This design was run with modified .lib files in place of the original ASAP7 PDK's. Gate delays, capacitances and power were changed (see the excerpt below), so these are not the results of the original ASAP7. The PDK's .lef, .gds and wire RC files are unchanged.

--- src/rtl/imem_loader.sv ---
// Streams a length-prefixed byte image into instruction memory, then releases the core reset.
// Optional trailing XOR checksum stage is compiled in when IMEM_LOADER_CHECKSUM_EN is defined.
module imem_loader #(
    parameter int DEPTH  = 256,
    parameter int ADDR_W = 8
) (
    input  logic              clk,
    input  logic              reset,
    input  logic              start,
    input  logic              byte_valid,
    input  logic [7:0]        byte_data,
    output logic              byte_ready,
    output logic              mem_we,
    output logic [ADDR_W-1:0] mem_addr,
    output logic [7:0]        mem_wdata,
    output logic              busy,
    output logic              done,
    output logic              err,
    output logic              cpu_reset_n
);

    typedef enum logic [2:0] {
        IDLE,
        LEN_HI,
        LEN_LO,
        DATA,
`ifdef IMEM_LOADER_CHECKSUM_EN
        CSUM,
`endif
        DONE,
        ERR
    } state_t;

    localparam logic [16:0] DEPTH_W = 17'(DEPTH);

    state_t            state;
    state_t            next_state;
    logic [15:0]       len;
    logic [ADDR_W-1:0] counter;
    logic              xfer;
    logic [15:0]       len_now;
    logic              len_bad;
    logic              last_byte;
`ifdef IMEM_LOADER_CHECKSUM_EN
    logic [7:0]        csum;
`endif

    assign xfer      = byte_valid & byte_ready;
    assign len_now   = {len[15:8], byte_data};
    assign len_bad   = ({1'b0, len_now} > DEPTH_W) || (len_now[1:0] != 2'b00);
    // Compare in 17 bits so LEN == DEPTH ends the load before the counter wraps.
    assign last_byte = ({{(17-ADDR_W){1'b0}}, counter} + 17'd1) == {1'b0, len};

    always_ff @(posedge clk or negedge reset) begin
        if (!reset) begin
            state <= IDLE;
        end else begin
            state <= next_state;
        end
    end

    always_comb begin
        next_state = state;
        case (state)
            IDLE, DONE, ERR: begin
                if (start) next_state = LEN_HI;
            end
            LEN_HI: begin
                if (xfer) next_state = LEN_LO;
            end
            LEN_LO: begin
                if (xfer) begin
                    if (len_now == 16'd0) begin
`ifdef IMEM_LOADER_CHECKSUM_EN
                        next_state = CSUM;
`else
                        next_state = DONE;
`endif
                    end else if (len_bad) begin
                        next_state = ERR;
                    end else begin
                        next_state = DATA;
                    end
                end
            end
            DATA: begin
                if (xfer && last_byte) begin
`ifdef IMEM_LOADER_CHECKSUM_EN
                    next_state = CSUM;
`else
                    next_state = DONE;
`endif
                end
            end
`ifdef IMEM_LOADER_CHECKSUM_EN
            CSUM: begin
                if (xfer) next_state = (byte_data == csum) ? DONE : ERR;
            end
`endif
            default: next_state = IDLE;
        endcase
    end

    always_comb begin
        byte_ready  = 1'b0;
        busy        = 1'b0;
        done        = 1'b0;
        err         = 1'b0;
        cpu_reset_n = 1'b0;
        case (state)
            LEN_HI, LEN_LO, DATA: begin
                byte_ready = 1'b1;
                busy       = 1'b1;
            end
`ifdef IMEM_LOADER_CHECKSUM_EN
            CSUM: begin
                byte_ready = 1'b1;
                busy       = 1'b1;
            end
`endif
            DONE: begin
                done        = 1'b1;
                cpu_reset_n = 1'b1;
            end
            ERR: begin
                err = 1'b1;
            end
            default: ;
        endcase
    end

    // Write port is registered: the strobe appears the cycle after the byte is accepted.
    always_ff @(posedge clk or negedge reset) begin
        if (!reset) begin
            len       <= 16'd0;
            counter   <= '0;
            mem_we    <= 1'b0;
            mem_addr  <= '0;
            mem_wdata <= 8'd0;
`ifdef IMEM_LOADER_CHECKSUM_EN
            csum      <= 8'd0;
`endif
        end else begin
            mem_we <= 1'b0;
            case (state)
                IDLE, DONE, ERR: begin
                    if (start) begin
                        counter <= '0;
`ifdef IMEM_LOADER_CHECKSUM_EN
                        csum    <= 8'd0;
`endif
                    end
                end
                LEN_HI: begin
                    if (xfer) len[15:8] <= byte_data;
                end
                LEN_LO: begin
                    if (xfer) len[7:0] <= byte_data;
                end
                DATA: begin
                    if (xfer) begin
                        mem_we    <= 1'b1;
                        mem_addr  <= counter;
                        mem_wdata <= byte_data;
                        counter   <= counter + ADDR_W'(1);
`ifdef IMEM_LOADER_CHECKSUM_EN
                        csum      <= csum ^ byte_data;
`endif
                    end
                end
                default: ;
            endcase
        end
    end

endmodule

--- config.mk ---
export PLATFORM = asap7
export DESIGN_NAME = imem_loader
export DESIGN_NICKNAME = d
export VERILOG_FILES = /design/src/rtl/imem_loader.sv
export SDC_FILE = /design/constraint.sdc
export NUM_CORES = 1
export LEC_CHECK = 0
export ABC_AREA = 1
export ABC_CLOCK_PERIOD_IN_PS = 143
export BC_NLDM_LIB_FILES = /design/modified/asap7sc7p5t_AO_RVT_FF_nldm_211120.lib /design/modified/asap7sc7p5t_INVBUF_RVT_FF_nldm_220122.lib /design/modified/asap7sc7p5t_OA_RVT_FF_nldm_211120.lib /design/modified/asap7sc7p5t_SIMPLE_RVT_FF_nldm_211120.lib /design/modified/asap7sc7p5t_SEQ_RVT_FF_nldm_220123.lib
export BUFFER_PORTS_ARGS = -buffer_cell BUFx2_ASAP7_75t_R
export CORE_MARGIN = 1
export CORE_UTILIZATION = 45
export CORNER = BC
export DETAILED_ROUTE_END_ITERATION = 10
export PLACE_DENSITY = 0.7
export REMOVE_ABC_BUFFERS = 1
export SYNTH_ARGS = -nofsm -noshare
export SYNTH_HDL_FRONTEND = slang
export SYNTH_SLANG_ARGS = --single-unit
--- constraint.sdc ---
# times in ps, capacitances in fF
create_clock -name clk -period 143 [get_ports clk]
set_clock_uncertainty 15 [all_clocks]
set_input_delay 21.45 -clock clk [delete_from_list [all_inputs] [get_ports clk]]
set_output_delay 21.45 -clock clk [all_outputs]
set_load 10 [all_outputs]
--- asap7_excerpts/config.mk ---
# From asap7/config.mk (excerpt)
# The design's config.mk overrides what is set with ?=.
export DONT_USE_CELLS          = *x1p*_ASAP7* *xp*_ASAP7*
export DONT_USE_CELLS          += SDF* ICG*
export PLACE_DENSITY ?= 0.60
export MIN_ROUTING_LAYER       ?= M2
export MIN_CLK_ROUTING_LAYER   ?= M4
export MAX_ROUTING_LAYER       ?= M7
--- asap7_excerpts/tech.lef ---
# From asap7/lef/asap7_tech_1x_201209.lef (excerpt)
LAYER M2
  TYPE ROUTING ;
  DIRECTION HORIZONTAL ;
  WIDTH 0.018 ;
  PITCH 0.045 0.036 ;
END M2
LAYER M3
  TYPE ROUTING ;
  DIRECTION VERTICAL ;
  PITCH 0.036 ;
  WIDTH 0.018 ;
END M3
LAYER M4
  TYPE ROUTING ;
  DIRECTION HORIZONTAL ;
  PITCH 0.048 ;
  WIDTH 0.024 ;
END M4
LAYER M5
  TYPE ROUTING ;
  DIRECTION VERTICAL ;
  PITCH 0.048 ;
  WIDTH 0.024 ;
END M5
LAYER M6
  TYPE ROUTING ;
  DIRECTION HORIZONTAL ;
  PITCH 0.064 ;
  WIDTH 0.032 ;
END M6
LAYER M7
  TYPE ROUTING ;
  DIRECTION VERTICAL ;
  PITCH 0.064 ;
  WIDTH 0.032 ;
  TYPE ROUTING ;
  DIRECTION VERTICAL ;
END M7
# From asap7/lef/asap7sc7p5t_28_R_1x_220121a.lef (excerpt)
SITE asap7sc7p5t
  CLASS CORE ;
  SIZE 0.054 BY 0.270 ;
END asap7sc7p5t
--- asap7_excerpts/setRC.tcl ---
# From asap7/setRC.tcl (excerpt)
# Resistance in kohm and capacitance in fF, per um of wire. Final timing uses extracted values instead.
set_layer_rc -layer M2 -resistance 4.62311E-02 -capacitance 1.84542E-01
set_layer_rc -layer M3 -resistance 3.63251E-02 -capacitance 1.53955E-01
set_layer_rc -layer M4 -resistance 2.03083E-02 -capacitance 1.89434E-01
set_layer_rc -layer M5 -resistance 1.93005E-02 -capacitance 1.71593E-01
set_layer_rc -layer M6 -resistance 1.18619E-02 -capacitance 1.76146E-01
set_layer_rc -layer M7 -resistance 1.25311E-02 -capacitance 1.47030E-01
set_wire_rc -signal -resistance 3.23151E-02 -capacitance 1.73323E-01
set_wire_rc -clock -resistance 5.13971E-02 -capacitance 1.44549E-01
--- asap7_excerpts/modified/cells.lib ---
/* modified .lib: these are not the original PDK's values */
/* An excerpt, not the whole library; the values are the modified ones that the flow read. Cells:
   for some kinds of gate, the type with the most instances after synthesis (run 1). It also covers
   part of the worst setup path after synthesis (run 1). Delay tables are given for some arcs of
   that path, cut to the rows and columns near its slews and loads. Of an arc's conditions, only
   those that set its delay on the path are kept. Further tables are examples, with their first few
   index points only. Units and nominal conditions, the same in each file, are given once.
   Everything else is left out. */
/* /design/modified/asap7sc7p5t_AO_RVT_FF_nldm_211120.lib (modified) */
library (asap7sc7p5t_AO_RVT_FF_nldm_211120) {
  delay_model : table_lookup;
  capacitive_load_unit (1,ff);
  leakage_power_unit : "1pW";
  time_unit : "1ps";
  voltage_unit : "1V";
  input_threshold_pct_fall : 50;
  input_threshold_pct_rise : 50;
  nom_voltage : 0.77;
  output_threshold_pct_fall : 50;
  output_threshold_pct_rise : 50;
  slew_lower_threshold_pct_fall : 10;
  slew_lower_threshold_pct_rise : 10;
  slew_upper_threshold_pct_fall : 90;
  slew_upper_threshold_pct_rise : 90;
  lu_table_template (delay_template_7x7_x1) {
    variable_1 : input_net_transition;
    variable_2 : total_output_net_capacitance;
  }
  power_lut_template (power_template_7x7_x1) {
    variable_1 : input_transition_time;
    variable_2 : total_output_net_capacitance;
  }
  cell (AO21x1_ASAP7_75t_R) {
    area : 0.08748;
    leakage_power () {
      value : 212.419;
    }
    pin (Y) {
      direction : output;
      function : "(A1 * A2) + (B)";
      max_capacitance : 46.08;
      internal_power () {
        related_pin : "B";
        when : "(!A1 * !A2)";
        rise_power (power_template_7x7_x1) {
          index_1 ("5, 10, 20");
          index_2 ("0.72, 1.44, 2.88");
          values ( \
            "0.0710009, 0.0743411, 0.0772378", \
            "0.0675917, 0.0703403, 0.0733385", \
            "0.0655956, 0.0680871, 0.0712534" \
          );
        }
      }
    }
    pin (A1) {
      direction : input;
      capacitance : 0.700609;
    }
    pin (A2) {
      direction : input;
      capacitance : 0.716615;
    }
    pin (B) {
      direction : input;
      capacitance : 0.716943;
    }
  }
  cell (AOI21x1_ASAP7_75t_R) {
    area : 0.11664;
    pin (Y) {
      direction : output;
      function : "(!A1 * !B) + (!A2 * !B)";
      max_capacitance : 23.04;
      timing () {
        related_pin : "B";
        timing_sense : negative_unate;
        timing_type : combinational;
        when : "(A1 * !A2)";
        cell_rise (delay_template_7x7_x1) {
          index_1 ("10, 20, 40");
          index_2 ("11.52, 23.04");
          values ( \
            "31.1916, 56.0011", \
            "33.8506, 58.6452", \
            "39.3859, 64.1427" \
          );
        }
      }
    }
    pin (A1) {
      direction : input;
      capacitance : 1.40096;
    }
    pin (A2) {
      direction : input;
      capacitance : 1.23144;
    }
    pin (B) {
      direction : input;
      capacitance : 1.40303;
    }
  }
}
/* /design/modified/asap7sc7p5t_INVBUF_RVT_FF_nldm_220122.lib (modified) */
library (asap7sc7p5t_INVBUF_RVT_FF_nldm_211120) {
  lu_table_template (delay_template_7x7_x1) {
    variable_1 : input_net_transition;
    variable_2 : total_output_net_capacitance;
  }
  cell (BUFx2_ASAP7_75t_R) {
    area : 0.0729;
    leakage_power () {
      value : 220.056;
    }
    pin (Y) {
      direction : output;
      function : "A";
      max_capacitance : 92.16;
      timing () {
        related_pin : "A";
        timing_sense : positive_unate;
        timing_type : combinational;
        cell_rise (delay_template_7x7_x1) {
          index_1 ("5, 10");
          index_2 ("1.44, 2.88");
          values ( \
            "8.59811, 10.1477", \
            "9.63125, 11.1769" \
          );
        }
      }
    }
    pin (A) {
      direction : input;
      capacitance : 0.467404;
    }
  }
  cell (INVx1_ASAP7_75t_R) {
    area : 0.04374;
    leakage_power () {
      value : 61.3185;
    }
    pin (Y) {
      direction : output;
      function : "!A";
      max_capacitance : 46.08;
    }
    pin (A) {
      direction : input;
      capacitance : 0.642693;
    }
  }
  cell (INVx3_ASAP7_75t_R) {
    area : 0.0729;
    pin (Y) {
      direction : output;
      function : "!A";
      max_capacitance : 92.16;
      timing () {
        related_pin : "A";
        timing_sense : negative_unate;
        timing_type : combinational;
        cell_fall (delay_template_7x7_x1) {
          index_1 ("10, 20");
          index_2 ("2.88, 5.76, 11.52");
          values ( \
            "5.30831, 7.37913, 11.0167", \
            "6.75436, 9.48691, 13.704" \
          );
        }
      }
    }
    pin (A) {
      direction : input;
      capacitance : 1.84188;
    }
  }
}
/* /design/modified/asap7sc7p5t_OA_RVT_FF_nldm_211120.lib (modified) */
library (asap7sc7p5t_OA_RVT_FF_nldm_211120) {
  lu_table_template (delay_template_7x7_x1) {
    variable_1 : input_net_transition;
    variable_2 : total_output_net_capacitance;
  }
  cell (OA21x2_ASAP7_75t_R) {
    area : 0.10206;
    leakage_power () {
      value : 271.12;
    }
    pin (Y) {
      direction : output;
      function : "(A1 * B) + (A2 * B)";
      max_capacitance : 92.16;
      timing () {
        related_pin : "A1";
        timing_sense : positive_unate;
        timing_type : combinational;
        cell_rise (delay_template_7x7_x1) {
          index_1 ("5, 10, 20");
          index_2 ("1.44, 2.88, 5.76");
          values ( \
            "14.6755, 17.05, 21.1172", \
            "16.0468, 18.4218, 22.4859", \
            "18.6759, 21.0265, 25.0823" \
          );
        }
      }
    }
    pin (A1) {
      direction : input;
      capacitance : 0.612173;
    }
    pin (A2) {
      direction : input;
      capacitance : 0.642005;
    }
    pin (B) {
      direction : input;
      capacitance : 0.629958;
    }
  }
}
/* /design/modified/asap7sc7p5t_SIMPLE_RVT_FF_nldm_211120.lib (modified) */
library (asap7sc7p5t_SIMPLE_RVT_FF_nldm_250407) {
  lu_table_template (delay_template_7x7) {
    variable_1 : input_net_transition;
    variable_2 : total_output_net_capacitance;
  }
  power_lut_template (power_template_7x7) {
    variable_1 : input_transition_time;
    variable_2 : total_output_net_capacitance;
  }
  cell (AND3x1_ASAP7_75t_R) {
    area : 0.08748;
    cell_leakage_power : 139.282;
    leakage_power () {
      value : 139.282;
    }
    pin (Y) {
      direction : output;
      function : "(A * B * C)";
      max_capacitance : 46.08;
      timing () {
        related_pin : "A";
        timing_sense : positive_unate;
        timing_type : combinational;
        cell_rise (delay_template_7x7) {
          index_1 ("5, 10, 20");
          index_2 ("0.72, 1.44");
          values ( \
            "11.3844, 13.2347", \
            "12.292, 14.132", \
            "14.0911, 15.9407" \
          );
        }
      }
    }
    pin (A) {
      direction : input;
      capacitance : 0.54879;
    }
    pin (B) {
      direction : input;
      capacitance : 0.514455;
    }
    pin (C) {
      direction : input;
      capacitance : 0.54215;
    }
  }
  cell (NAND2x1_ASAP7_75t_R) {
    area : 0.08748;
    cell_leakage_power : 108.074;
    leakage_power () {
      value : 108.074;
    }
    pin (Y) {
      direction : output;
      function : "(!A) + (!B)";
      max_capacitance : 46.08;
      timing () {
        related_pin : "B";
        timing_sense : negative_unate;
        timing_type : combinational;
        cell_rise (delay_template_7x7) {
          index_1 ("5, 10, 20");
          index_2 ("0.72, 1.44, 2.88");
          values ( \
            "4.67221, 6.23407, 9.2079", \
            "5.8529, 7.43729, 10.4177", \
            "7.53465, 9.63, 12.9486" \
          );
        }
      }
    }
    pin (A) {
      direction : input;
      capacitance : 1.06819;
    }
    pin (B) {
      direction : input;
      capacitance : 1.06974;
    }
  }
  cell (NOR2x1_ASAP7_75t_R) {
    area : 0.08748;
    cell_leakage_power : 107.343;
    leakage_power () {
      value : 107.343;
    }
    pin (Y) {
      direction : output;
      function : "(!A * !B)";
      max_capacitance : 46.08;
      internal_power () {
        related_pin : "B";
        rise_power (power_template_7x7) {
          index_1 ("5, 10");
          index_2 ("0.72, 1.44, 2.88");
          values ( \
            "0.442911, 0.453146, 0.461379", \
            "0.43153, 0.440019, 0.451205" \
          );
        }
      }
    }
    pin (A) {
      direction : input;
      capacitance : 0.795291;
    }
    pin (B) {
      direction : input;
      capacitance : 0.806059;
    }
  }
  cell (NOR2x2_ASAP7_75t_R) {
    area : 0.1458;
    pin (Y) {
      direction : output;
      function : "(!A * !B)";
      max_capacitance : 92.16;
      timing () {
        related_pin : "B";
        timing_sense : negative_unate;
        timing_type : combinational;
        cell_fall (delay_template_7x7) {
          index_1 ("10, 20");
          index_2 ("2.88, 5.76, 11.52");
          values ( \
            "6.15511, 8.51691, 13.0952", \
            "7.74051, 10.5504, 15.1949" \
          );
        }
      }
    }
    pin (A) {
      direction : input;
      capacitance : 1.53907;
    }
    pin (B) {
      direction : input;
      capacitance : 1.6254;
    }
  }
  cell (TIEHIx1_ASAP7_75t_R) {
    area : 0.04374;
    cell_leakage_power : 1.31457;
    leakage_power () {
      value : 1.31457;
    }
    pin (H) {
      direction : output;
      function : "1";
    }
  }
}
/* /design/modified/asap7sc7p5t_SEQ_RVT_FF_nldm_220123.lib (modified) */
library (asap7sc7p5t_SEQ_RVT_FF_nldm_220123) {
  lu_table_template (delay_template_7x7) {
    variable_1 : input_net_transition;
    variable_2 : total_output_net_capacitance;
  }
  power_lut_template (passive_power_template_7x1) {
    variable_1 : input_transition_time;
  }
  cell (DFFASRHQNx1_ASAP7_75t_R) {
    area : 0.37908;
    leakage_power () {
      value : 339.394;
    }
    pin (QN) {
      direction : output;
      function : "IQN";
      max_capacitance : 46.08;
      timing () {
        related_pin : "CLK";
        timing_sense : non_unate;
        timing_type : rising_edge;
        cell_rise (delay_template_7x7) {
          index_1 ("5, 10");
          index_2 ("1.44, 2.88");
          values ( \
            "28.7378, 32.8768", \
            "29.8207, 33.9617" \
          );
        }
      }
    }
    pin (CLK) {
      direction : input;
      capacitance : 0.452837;
      internal_power () {
        when : "(!D * !RESETN * !SETN * !QN)";
        rise_power (passive_power_template_7x1) {
          index_1 ("5, 10");
          values ( \
            "0.284325, 0.280211" \
          );
        }
      }
    }
    pin (D) {
      direction : input;
      capacitance : 0.561086;
    }
    pin (RESETN) {
      direction : input;
      capacitance : 0.722618;
    }
    pin (SETN) {
      direction : input;
      capacitance : 1.04801;
    }
    ff (IQN,IQNN) {
      clear : "!SETN";
      clocked_on : "CLK";
      next_state : "!D";
      preset : "!RESETN";
    }
  }
}
The following results are with the modified .lib, not the original.
Word level (Yosys, flattened, before mapping) --
Cells that the tools add are included.
Storage, ports and cells: register bits 44, bits of input ports 12, output and inout bits 22, logic and storage cells 50
Cells by class: $add $sub $neg 2, magnitude comparators 1, equality and inequality tests 11, muxes and demuxes 15, bitwise operators 1, reduce and logical (&&, ||, !) cells 13
Operators by type and width (count):
- two-way mux 3 bit | 6
- == test 9 x 16 -> 1 bit | 1
- > comparator 16 x 9 -> 1 bit, second input constant | 1
- zero test 16 bit | 1
- two-way mux 8 bit | 2
- case mux 8 bit (2 select lines) | 1
- case mux 3 bit (4 select lines) | 1
- inequality test 2 bit, second input constant | 5
- adder 8 x 1 -> 9 bit, second input constant | 1
- adder 8 x 1 -> 8 bit, second input constant | 1
- == test 3 x 2 -> 1 bit, second input constant | 2
- == test 3 bit, second input constant | 2
- AND reduction 2 bit | 3
- OR reduction 3 bit | 2
- two-way mux 1 bit | 5
- AND reduction 4 bit | 1
- nonzero test 2 bit | 2
- == test 3 x 1 -> 1 bit, second input constant | 1
- zero test 3 bit | 1
- AND reduction 3 bit | 1
- bitwise AND 1 bit | 1
- logical AND 1 bit | 1
- logical OR 1 bit | 1

Longest topological paths before layout --
Gate-level depths: netlist (run 1).
word-level depth 7, gate-level depth with buffers 14, gate-level depth less buffers 13

Least setup slack after synthesis (run 1) --
OpenSTA, ideal clock, no wires.
kind flip-flop to flip-flop, start point register state[2], end point register state[1], library setup time 10.3 ps, arrival time 134.8 ps, required time 117.7 ps, setup slack -17.0 ps, cell stages (with the launch flop) 13, buffers on the path 0, period minus slack after synthesis 160.0 ps, path through DFFASRHQNx1 -> INVx3 -> AOI21x1 -> NAND2x1 -> NAND2x1 -> NOR3x1 -> NAND2x1 -> NOR2x1 -> NAND2x1 -> NOR2x2 -> NOR2x2 -> NOR2x1 -> NOR2x2
Between the ends: cells in the longest elaborated chain, start to end 7, elaborated cells between the ends (all ways) 17, those cells by class eq/ne: 9; mux: 2; bitwise: 1; reduce/logical: 5
Ends and longest elaborated chain:
- start: declaration | line 36 | state_t state;
- start signal: assignment | line 58 | state <= next_state;
- == test 3 x 1 -> 1 bit / == test 3 x 2 -> 1 bit (equally long branches)
- OR reduction 3 bit *
- two-way mux 1 bit *
- via busy | line 16 | output logic busy,
- bitwise AND 1 bit * | line 48 | assign xfer = byte_valid & byte_ready;
- logical AND 1 bit | line 87 | if (xfer && last_byte) begin
- inequality test 2 bit (no source line)
- AND reduction 4 bit (no source line) *
The timed path passes the listed nets; every way through them passes the cells marked *. A chain may end at the register's enable or synchronous reset.

Worst setup path in the final report (run 1) --
start point register counter[1], end point register state[1]
Between the ends: cells in the longest elaborated chain, start to end 5
Ends and longest elaborated chain:
- start: declaration | line 39 | logic [ADDR_W-1:0] counter;
- start signal: assignment | line 165 | counter <= counter + ADDR_W'(1);
- adder 8 x 1 -> 9 bit | line 52 | assign last_byte = ({{(17-ADDR_W){1'b0}}, counter} + 17'd1) == {1'b0, len};
- == test 9 x 16 -> 1 bit | line 52
- logical AND 1 bit | line 87
- inequality test 2 bit (no source line)
- AND reduction 4 bit (no source line)
Every way passes these cells.

Use of the excerpt's cells after synthesis (run 1) --
Cells by type:
- NOR2x1 | count 64, area of all instances 5.599 µm²
- INVx1 | count 45, area of all instances 1.968 µm²
- DFFASRHQNx1 | count 44, area of all instances 16.680 µm²
- AO21x1 | count 33, area of all instances 2.887 µm²
- NOR2x2 | count 18, area of all instances 2.624 µm²
- NAND2x1 | count 14, area of all instances 1.225 µm²
- BUFx2 | count 7, area of all instances 0.510 µm²
- AND3x1 | count 5, area of all instances 0.437 µm²
- AOI21x1 | count 4, area of all instances 0.467 µm²
- OA21x2 | count 3, area of all instances 0.306 µm²
- INVx3 | count 1, area of all instances 0.073 µm²
- TIEHIx1 | count 1, area of all instances 0.044 µm²
- other types (14) | count 42, area of all instances 5.919 µm²
- total | count 281, area of all instances 38.739 µm²

Worst setup path after synthesis (run 1), arc by arc --
OpenSTA, ideal clock, no wires.
Launch: kind flip-flop to flip-flop, clock arrival at the launching flip-flop 0.0 ps
Arcs:
- DFFASRHQNx1 | timing arc CLK->QN, transitions rise->rise, slew at the input 0.0 ps, fanout 2, output load 2.38 fF, arc delay 30.4 ps, arrival at the output 30.4 ps
- INVx3 | timing arc A->Y, transitions rise->fall, slew at the input 17.3 ps, fanout 5, output load 5.10 fF, arc delay 8.3 ps, arrival at the output 38.7 ps
- AOI21x1 | timing arc B->Y, transitions fall->rise, slew at the input 10.2 ps, fanout 3, output load 11.54 fF, arc delay 31.3 ps, arrival at the output 70.0 ps
- NAND2x1 | timing arc B->Y, transitions rise->fall, slew at the input 60.1 ps, fanout 2, output load 1.50 fF, arc delay 10.3 ps, arrival at the output 80.3 ps
- NAND2x1 | timing arc B->Y, transitions fall->rise, slew at the input 14.5 ps, fanout 2, output load 1.52 fF, arc delay 8.6 ps, arrival at the output 88.9 ps
- NOR3x1 | timing arc A->Y, transitions rise->fall, slew at the input 10.9 ps, fanout 1, output load 1.07 fF, arc delay 6.2 ps, arrival at the output 95.0 ps
- NAND2x1 | timing arc B->Y, transitions fall->rise, slew at the input 9.5 ps, fanout 1, output load 0.81 fF, arc delay 5.9 ps, arrival at the output 100.9 ps
- NOR2x1 | timing arc B->Y, transitions rise->fall, slew at the input 8.0 ps, fanout 1, output load 1.07 fF, arc delay 5.0 ps, arrival at the output 106.0 ps
- NAND2x1 | timing arc B->Y, transitions fall->rise, slew at the input 6.7 ps, fanout 1, output load 1.63 fF, arc delay 7.0 ps, arrival at the output 113.0 ps
- NOR2x2 | timing arc B->Y, transitions rise->fall, slew at the input 11.2 ps, fanout 3, output load 3.71 fF, arc delay 7.0 ps, arrival at the output 120.0 ps
- NOR2x2 | timing arc B->Y, transitions fall->rise, slew at the input 9.5 ps, fanout 2, output load 1.61 fF, arc delay 5.1 ps, arrival at the output 125.1 ps
- NOR2x1 | timing arc B->Y, transitions rise->fall, slew at the input 6.7 ps, fanout 1, output load 1.62 fF, arc delay 5.7 ps, arrival at the output 130.8 ps
- NOR2x2 | timing arc B->Y, transitions fall->rise, slew at the input 8.9 ps, fanout 1, output load 0.56 fF, arc delay 4.0 ps, arrival at the output 134.8 ps
At the end point: arrival time 134.8 ps, required time 117.7 ps, setup slack -17.0 ps

The following results are with the modified .lib, not the original.
==> impl_metrics.env, run 1 <==
export IMPL_ant_nets=0
export IMPL_cts_root_buf="BUFx2"
export IMPL_yosys_cell_count_top_type="NOR2x1"
export IMPL_synth_comb_area_leader="simple AND/OR/NAND/NOR gates"
export IMPL_clock_tree_buffer_depth=2
export IMPL_dr_total_vias=2597
export IMPL_endpoint_kind="flip-flop"
export IMPL_synth_top_area_cell="DFFASRHQNx1"
export IMPL_syn_area_sq_um=38.7
export IMPL_worst_slack_ps=-4.48
export IMPL_vias_per_cell=5.37
export IMPL_yosys_warnings=1
export IMPL_dp_slack_ps=-4.18
export IMPL_synth_area_per_cell_sq_um=0.138
export IMPL_period_share=1.03
export IMPL_initial_core_util=0.457
export IMPL_drcViolationCount=0
export IMPL_crit_buf_inv=2
export IMPL_syn_to_final_growth_pct=30.9
export IMPL_diodes=0
export IMPL_cp_required_ps=145
export IMPL_crit_top_cell="NOR2x2"
export IMPL_maxCapViolations=0
export IMPL_fmax_mhz=6780
export IMPL_yosys_area_share_simple=0.358
export IMPL_cp_slowest_stage_delay_ps=30
export IMPL_period_minus_slack_ps=147
export IMPL_core_sq_um=84.8
export IMPL_syn_inst=281
export IMPL_post_dp_cell_area_sq_um=46.9
export IMPL_synth_area_leaders="DFFASRHQNx1 (43%), NOR2x1 (14%), AO21x1 (7.5%)"
export IMPL_slowest_stage="DFFASRHQNx1"
export IMPL_cp_depth=13
export IMPL_die_height_um=11.3
export IMPL_place_congestion=0.510
export IMPL_pin_count=34
export IMPL_start_kind="flip-flop"
export IMPL_clkLatencyLatePin_ps=27
export IMPL_cts_buffers=5
export IMPL_p_per_area_nw_per_um2=46700
export IMPL_grt_usage=0.0699
export IMPL_grt_pass1_vias=2550
export IMPL_cts_tree="done"
export IMPL_synth_xor_area_frac=0
export IMPL_nNetsFinal=427
export IMPL_whs_path_depth=4
export IMPL_tightest_slew_ps=44.9
export IMPL_synth_ff_type="DFFASRHQNx1"
export IMPL_crit_type="flip-flop to flip-flop"
export IMPL_fin_hold_ws_ps=3.32
export IMPL_maxSlewViolCount=0
export IMPL_ctsHtreeMaxLevel=2
export IMPL_synth_compound_area_frac=0.123
export IMPL_multi_input_area_sq_um=18.8
export IMPL_dp_hpwl_um=499
export IMPL_finalSetupViolCount=4
export IMPL_cts_clk_slew_worst_paths_ps=19
export IMPL_r2r_cells=13
export IMPL_yosys_area_share_adder=0
export IMPL_fp_row_count=34
export IMPL_critPathArrivalTime_ps=150
export IMPL_final_cell_area_sq_um=50.7
export IMPL_cp_cell_sequence="BUFx6f > NOR3x2 > NAND3x2 > NOR2x2 > BUFx3 > NOR3x1 > NOR2x1 > NOR2x1 > NAND2x1 > NOR2x2 > NOR2x2 > NOR2x1 > NOR2x2"
export IMPL_irDropWorstVdd_mv=10.8
export IMPL_die_x_um=11.3
export IMPL_ys_ff_latch=44
export IMPL_cts_num_sinks=44
export IMPL_routed_wl_um=671
export IMPL_synthArstFlopShare=1.00
export IMPL_hold_viol=0
export IMPL_grt_setup_unrepaired="yes"
export IMPL_drt_iter0_drc=65
export IMPL_grt_pass1_wl_um=1140
export IMPL_relSlewSlack=0.860
export IMPL_wl_per_cell_um=1.39
export IMPL_violations="negative setup slack"
export IMPL_p_leak_uw=0.0583
export IMPL_grt_start_max_net_pins=38
export IMPL_synth_cell_type_count=26
export IMPL_ys_top_cells_by_count="NOR2x1 (64), INVx1 (45), DFFASRHQNx1 (44)"
export IMPL_yosysTopAreaCellShare=0.431
export IMPL_finalPower_uw=2370
export IMPL_hp_class="input pin to flip-flop"
export IMPL_drive_above_1_share=0.341
export IMPL_critPathTopFamily="simple AND/OR/NAND/NOR gates"
export IMPL_port_buffers=33
export IMPL_ys_seq_area_frac=0.431
export IMPL_seqCellArea_sq_um=16.7
export IMPL_status="finished, violations left"
export IMPL_die_area_sq_um=127
export IMPL_grt_ovfl_total=0
export IMPL_fillers=456
export IMPL_crit_path_max_fanout=4
export IMPL_drt_pass1_iterations=2
## path summary, 6_finish.rpt
check	from	endpoint	slack [ps]
max reg2reg	counter[1]	state[1]	-4
max	counter[1]	state[1]	-4
min reg2reg	mem_addr[0]	mem_addr[0]	13
min in group asynchronous	reset	len[0]	4
max in group asynchronous	reset	counter[6]	87
min	byte_valid	mem_addr[0]	3
## state kept, by name (all words and copies together) (netlist names)
| name | count |
|---|---|
| len | 16 |
| counter | 8 |
| mem_addr | 8 |
| mem_wdata | 8 |
| state | 3 |
| mem_we | 1 |
## cell type report
| cell class | instances | share of cell area |
|---|---|---|
| inverter | 52 | 0.0483 |
| tap | 68 | 0.0391 |
| timing repair buffer | 95 | 0.163 |
| clock inverter | 2 | 0.00316 |
| tie | 44 | 0.0380 |
| multi-input combinational | 173 | 0.370 |
| sequential | 44 | 0.329 |
| clock buffer | 6 | 0.00949 |
## cell families after synthesis
| kind of cell | after synthesis |
|---|---|
| flops | 44 |
| other cells | 1 |
| simple gates | 125 |
| buf+inv | 63 |
| compound gates | 48 |
## placed cells by master (no fill, tap or decap), types with 2 or more instances in the layout
cell type / n
NAND3x1: 2
INVx3: 3
NOR3x1: 13
NAND2x1: 14
AO21x1: 33
BUFx3: 31
BUFx6f: 12
NOR2x1: 64
BUFx2: 57
AND3x1: 4
DFFASRHQNx1: 44
INVx4: 2
AND2x2: 3
OA21x2: 3
INVx2: 5
AOI22x1: 6
TIEHIx1: 44
AOI21x1: 4
NOR3x2: 2
INVx1: 44
NOR2x2: 18
AND3x4: 2
## worst reg2reg max path, stage delays in order, from the launching register on
cell and delay (ps):
DFFASRHQNx1 30, BUFx6f 10, NOR3x2 10, NAND3x2 10
NOR2x2 9, BUFx3 9, NOR3x1 5, NOR2x1 6
NOR2x1 5, NAND2x1 8, NOR2x2 7, NOR2x2 6
NOR2x1 6, NOR2x2 4
## through the flow
| stage | setup TNS (ps) | util | instances |
|---|---|---|---|
| finish | -12.2 | 0.598 | 484 |
| global route | -37.5 | 0.598 | 484 |
| CTS | -13.9 | 0.588 | 479 |
| detailed placement | -8.48 | 0.553 | 443 |
| global placement | -6.56 | 0.553 | 443 |
| floorplan | -212 | - | 313 |
## metal layers
metal  track usage  vias up  routed length, um
M1               -     1080                  -
M2           0.154     1393                263
M3           0.146      101                342
M4          0.0203       23                 44
M5          0.0204        0                 21
M6               0        0                  0
M7               0        -                  0
## what timing repair did
action / CTS / global route
setup buffers: 6 / 5
gates resized for setup: 5 / 13
hold buffers: 22 / 0
endpoints found under the setup margin: 11 / 12
pin swaps: 9 / 3
endpoints found under the hold margin: 43 / 0
## report_power, final
part / leakage, uW / switching (uW) / internal (uW)
Clock: 0.000985 / 148 / 62.3
Combinational: 0.0486 / 918 / 525
Sequential: 0.00866 / 145 / 571
Power figures use the tool's default switching activity.
==> run 2: changes to the inputs <==
--- a/config.mk
+++ b/config.mk
@@ -12,9 +12,12 @@
 export CORE_MARGIN = 1
 export CORE_UTILIZATION = 45
 export CORNER = BC
+export CTS_CLUSTER_DIAMETER = 20
 export DETAILED_ROUTE_END_ITERATION = 10
+export HOLD_SLACK_MARGIN = 6.0
 export PLACE_DENSITY = 0.7
 export REMOVE_ABC_BUFFERS = 1
+export SKIP_CTS_REPAIR_TIMING = 1
 export SYNTH_ARGS = -nofsm -noshare
 export SYNTH_HDL_FRONTEND = slang
 export SYNTH_SLANG_ARGS = --single-unit
The following results are with the modified .lib, not the original.
==> impl_metrics.env, run 2 (synthesized netlist as in run 1, its figures left out) <==
export IMPL_routed_wl_um=665
export IMPL_drt_iter0_drc=64
export IMPL_cts_tree="done"
export IMPL_die_area_sq_um=127
export IMPL_initial_core_util=0.457
export IMPL_pin_count=34
export IMPL_violations="negative setup slack"
export IMPL_finalSetupViolCount=11
export IMPL_start_kind="flip-flop"
export IMPL_drcViolationCount=0
export IMPL_fmax_mhz=6540
export IMPL_hp_class="input pin to flip-flop"
export IMPL_clkLatencyLatePin_ps=26
export IMPL_worst_slack_ps=-10.0
export IMPL_maxSlewViolCount=0
export IMPL_grt_usage=0.0662
export IMPL_ant_nets=0
export IMPL_cts_clk_slew_worst_paths_ps=19
export IMPL_core_sq_um=84.8
export IMPL_fin_util=0.590
export IMPL_cts_num_sinks=44
export IMPL_grt_ovfl_total=0
export IMPL_period_minus_slack_ps=153
export IMPL_top_register="len"
export IMPL_cts_buffers=5
export IMPL_critPathArrivalTime_ps=155
export IMPL_cts_root_buf="BUFx2"
export IMPL_die_height_um=11.3
export IMPL_place_congestion=0.510
export IMPL_crit_type="flip-flop to flip-flop"
export IMPL_maxCapViolations=0
export IMPL_drt_pass1_iterations=4
export IMPL_wl_per_cell_um=1.39
export IMPL_setup_tns_ps=-32.4
export IMPL_hold_viol=0
export IMPL_crit_path_max_fanout=37
export IMPL_cp_required_ps=145
export IMPL_grt_pass1_vias=2425
export IMPL_p_per_area_nw_per_um2=47000
export IMPL_endpoint_kind="flip-flop"
export IMPL_status="finished, violations left"
export IMPL_dp_hpwl_um=499
export IMPL_ctsHtreeMaxLevel=2
export IMPL_clock_tree_buffer_depth=2
export IMPL_vias_per_cell=5.35
export IMPL_fp_row_count=34
export IMPL_die_x_um=11.3
export IMPL_dr_total_vias=2567
export IMPL_grt_pass1_wl_um=1080
export IMPL_tightest_slew_ps=66.0
export IMPL_final_cell_mix="NOR2x1 (64), BUFx2 (58), INVx1 (44), DFFASRHQNx1 (44), TIEHIx1 (44)"
export IMPL_finalPower_uw=2350
export IMPL_largest_reg_flops=16
export IMPL_drive_above_1_share=0.335
export IMPL_fin_cells=480
export IMPL_port_buffers=33
export IMPL_diodes=0
export IMPL_grt_start_max_net_pins=38
export IMPL_irDropWorstVdd_mv=11.8
export IMPL_relSlewSlack=0.794
export IMPL_nNetsFinal=423
export IMPL_dp_cells=443
export IMPL_syn_to_final_growth_pct=29.2
export IMPL_p_leak_uw=0.0562
export IMPL_grt_setup_unrepaired="yes"
export IMPL_final_common_cell="NOR2x1"
export IMPL_period_share=1.07
run 2: cell types whose count changed in the layout (fill, tap and decap cells not counted), sizes merged:
| cell | delta |
|---|---|
| BUF | -4 |
run 2: critical path, stage by stage, from the launching register on:
cell and delay, ps:
DFFASRHQNx1 35, INVx3 9, NOR2x2 6, BUFx6f 8, AND3x4 12, BUFx6f 11
NOR2x1 9, AO21x1 10, BUFx2 8
run 2: where the power goes:
| part | switching, uW | internal [uW] | leakage (uW) | total, uW |
|---|---|---|---|---|
| Clock | 148 | 62.2 | 0.000985 | 210 |
| Combinational | 906 | 513 | 0.0465 | 1420 |
| Sequential | 151 | 571 | 0.00866 | 722 |
| Total | 1210 | 1150 | 0.0562 | 2350 |
run 2: layer usage:
| metal | wire [um] | global-route usage |
|---|---|---|
| M7 | 0 | 0 |
| M6 | 0 | 0 |
| M5 | 21 | 0.0204 |
| M4 | 45 | 0.0203 |
| M3 | 343 | 0.138 |
| M2 | 255 | 0.144 |
run 2: path summary, 6_finish.rpt:
kind / start / endpoint / slack (ps) / depth (start not counted)
max: state[2] / mem_wdata[3] / -10 / 8
min: byte_data[0] / mem_wdata[0] / 7 / 4
max reg2reg: state[2] / mem_wdata[3] / -10 / 8
min reg2reg: mem_addr[0] / mem_addr[0] / 13 / 1
max in group asynchronous: reset / mem_addr[7] / 87 / 6
min in group asynchronous: reset / mem_wdata[1] / 11 / 5
run 2: cell type report:
class / instances / area (sq um)
Clock inverter: 2 / 0.160
Sequential cell: 44 / 16.7
Multi-Input combinational cell: 173 / 18.7
Fill cell: 455 / 34.7
Tap cell: 68 / 1.98
Tie cell: 44 / 1.92
Timing Repair Buffer: 91 / 7.71
Clock buffer: 6 / 0.481
Inverter: 52 / 2.45
run 2: stage by stage:
stage	cell area [sq um]	hold WS, ps	setup WS [ps]
floorplan	39.6	-5.55	-43.2
global placement	46.9	12.0	-3.35
detailed placement	46.9	11.4	-4.18
CTS	47.6	-16.8	-7.93
global route	50.1	6.44	-11.1
finish	50.1	7.26	-10.0
==> run 3: changes to the inputs <==
--- a/config.mk
+++ b/config.mk
@@ -10,12 +10,12 @@
 export BC_NLDM_LIB_FILES = /design/modified/asap7sc7p5t_AO_RVT_FF_nldm_211120.lib /design/modified/asap7sc7p5t_INVBUF_RVT_FF_nldm_220122.lib /design/modified/asap7sc7p5t_OA_RVT_FF_nldm_211120.lib /design/modified/asap7sc7p5t_SIMPLE_RVT_FF_nldm_211120.lib /design/modified/asap7sc7p5t_SEQ_RVT_FF_nldm_220123.lib
 export BUFFER_PORTS_ARGS = -buffer_cell BUFx2_ASAP7_75t_R
 export CORE_MARGIN = 1
-export CORE_UTILIZATION = 45
+export CORE_UTILIZATION = 53
 export CORNER = BC
 export CTS_CLUSTER_DIAMETER = 20
 export DETAILED_ROUTE_END_ITERATION = 10
 export HOLD_SLACK_MARGIN = 6.0
-export PLACE_DENSITY = 0.7
+export PLACE_DENSITY = 0.8
 export REMOVE_ABC_BUFFERS = 1
 export SKIP_CTS_REPAIR_TIMING = 1
 export SYNTH_ARGS = -nofsm -noshare
The following results are with the modified .lib, not the original.
==> impl_metrics.env, run 3 (synthesized netlist as in run 1, its figures left out) <==
export IMPL_status="finished, violations left"
export IMPL_violations="negative setup slack"
export IMPL_fp_row_count=31
export IMPL_clock_tree_buffer_depth=2
export IMPL_cts_clk_slew_worst_paths_ps=21
export IMPL_grt_pass1_wl_um=1080
export IMPL_p_per_area_nw_per_um2=47400
export IMPL_drt_pass1_iterations=3
export IMPL_grt_ovfl_total=0
export IMPL_final_cell_mix="NOR2x1 (64), BUFx2 (54), INVx1 (44), DFFASRHQNx1 (44), TIEHIx1 (44)"
export IMPL_cts_tree="done"
export IMPL_maxCapViolations=0
export IMPL_grt_setup_unrepaired="yes"
export IMPL_diodes=0
export IMPL_hp_class="input pin to flip-flop"
export IMPL_nNetsFinal=419
export IMPL_vias_per_cell=5.64
export IMPL_final_common_cell="NOR2x1"
export IMPL_critPathArrivalTime_ps=156
export IMPL_seqCellArea_sq_um=16.7
export IMPL_r2r_start="state[2]"
export IMPL_die_area_sq_um=111
export IMPL_irDropWorstVdd_mv=9.29
export IMPL_die_x_um=10.5
export IMPL_crit_type="flip-flop to flip-flop"
export IMPL_dr_total_vias=2649
export IMPL_tightest_slew_ps=82.2
export IMPL_syn_to_final_growth_pct=28.5
export IMPL_ctsHtreeMaxLevel=2
export IMPL_ant_nets=0
export IMPL_dp_slack_ps=-3.77
export IMPL_cts_num_sinks=44
export IMPL_fin_cells=470
export IMPL_final_cell_area_sq_um=49.8
export IMPL_grt_start_max_net_pins=45
export IMPL_grt_usage=0.0751
export IMPL_dp_cells=436
export IMPL_port_buffers=33
export IMPL_maxSlewViolCount=0
export IMPL_die_height_um=10.5
export IMPL_p_leak_uw=0.0564
export IMPL_finalSetupViolCount=19
export IMPL_pin_count=34
export IMPL_core_sq_um=71.0
export IMPL_place_congestion=0.552
export IMPL_cts_root_buf="BUFx2"
export IMPL_relSlewSlack=0.743
export IMPL_multi_input_area_sq_um=18.8
export IMPL_cts_buffers=5
export IMPL_worst_slack_ps=-11.5
export IMPL_grt_pass1_vias=2490
export IMPL_clkLatencyLatePin_ps=26
export IMPL_reg2reg_slack_ps=-12
export IMPL_post_dp_cell_area_sq_um=46.7
export IMPL_initial_core_util=0.546
export IMPL_crit_path_start="state[2]"
export IMPL_setup_tns_ps=-142
export IMPL_start_kind="flip-flop"
export IMPL_fillers=383
export IMPL_top_register="len"
export IMPL_period_minus_slack_ps=155
export IMPL_drt_iter0_drc=18
export IMPL_r2r_cells=7
export IMPL_hold_viol=0
export IMPL_timing_rr_end="mem_addr[2]"
export IMPL_drive_above_1_share=0.331
export IMPL_dp_hpwl_um=491
export IMPL_endpoint_kind="flip-flop"
export IMPL_wl_per_cell_um=1.43
export IMPL_largest_reg_flops=16
export IMPL_crit_path_max_fanout=37
export IMPL_fmax_mhz=6470
export IMPL_period_share=1.08
export IMPL_routed_wl_um=673
export IMPL_drcViolationCount=0
export IMPL_fin_util=0.702
export IMPL_cp_required_ps=144
export IMPL_crit_path_end="mem_addr[2]"
[run 3: per-layer routing]
metal  track usage  share of wire  wire, um  up-vias
M7               0              0         0        -
M6               0              0         0        0
M5          0.0205          0.025        17        0
M4          0.0230          0.061        41       25
M3           0.163           0.53       360       96
M2           0.158           0.38       253     1464
M1               -              -         -     1064
[run 3: worst max-delay path, cell delays in order (launching register included)]
cell	delay, ps
DFFASRHQNx1	36
INVx3	10
NOR2x2	7
BUFx6f	8
AND3x4	12
BUFx6f	11
NOR2x1	10
AO21x1	11
[run 3: cell type report]
cell class,count,share of cell area
Clock buffer,5,0.00732
Clock inverter,3,0.00439
Inverter,52,0.0495
Multi-Input combinational cell,173,0.378
Sequential cell,44,0.335
Tap cell,62,0.0363
Tie cell,44,0.0387
Timing Repair Buffer,87,0.151
[run 3: report_power, final]
| group | switching (uW) | total [uW] | internal [uW] |
|---|---|---|---|
| logic | 922 | 1440 | 518 |
| clock network | 147 | 198 | 50.7 |
| registers | 149 | 720 | 571 |
[run 3: worst min-delay path by stage]
stage,start,endpoint,slack (ps),cells after the start
2_1_floorplan,reset,counter[0],-6,0
3_3_place_gp,mem_addr[0],mem_addr[0],14,1
3_5_place_dp,mem_addr[0],mem_addr[0],14,1
4_1_cts,byte_data[7],mem_wdata[7],-9,2
5_1_grt,byte_data[7],mem_wdata[7],7,4
6_report,byte_data[7],mem_wdata[7],7,4
[run 3: stage by stage]
stage / total power [uW] / hold slack, ps
global route: 2440 / 6.51
finish: 2360 / 6.95
CTS: 2270 / -8.51
global placement: 2050 / 13.5
detailed placement: 2080 / 13.7
floorplan: 1770 / -5.55
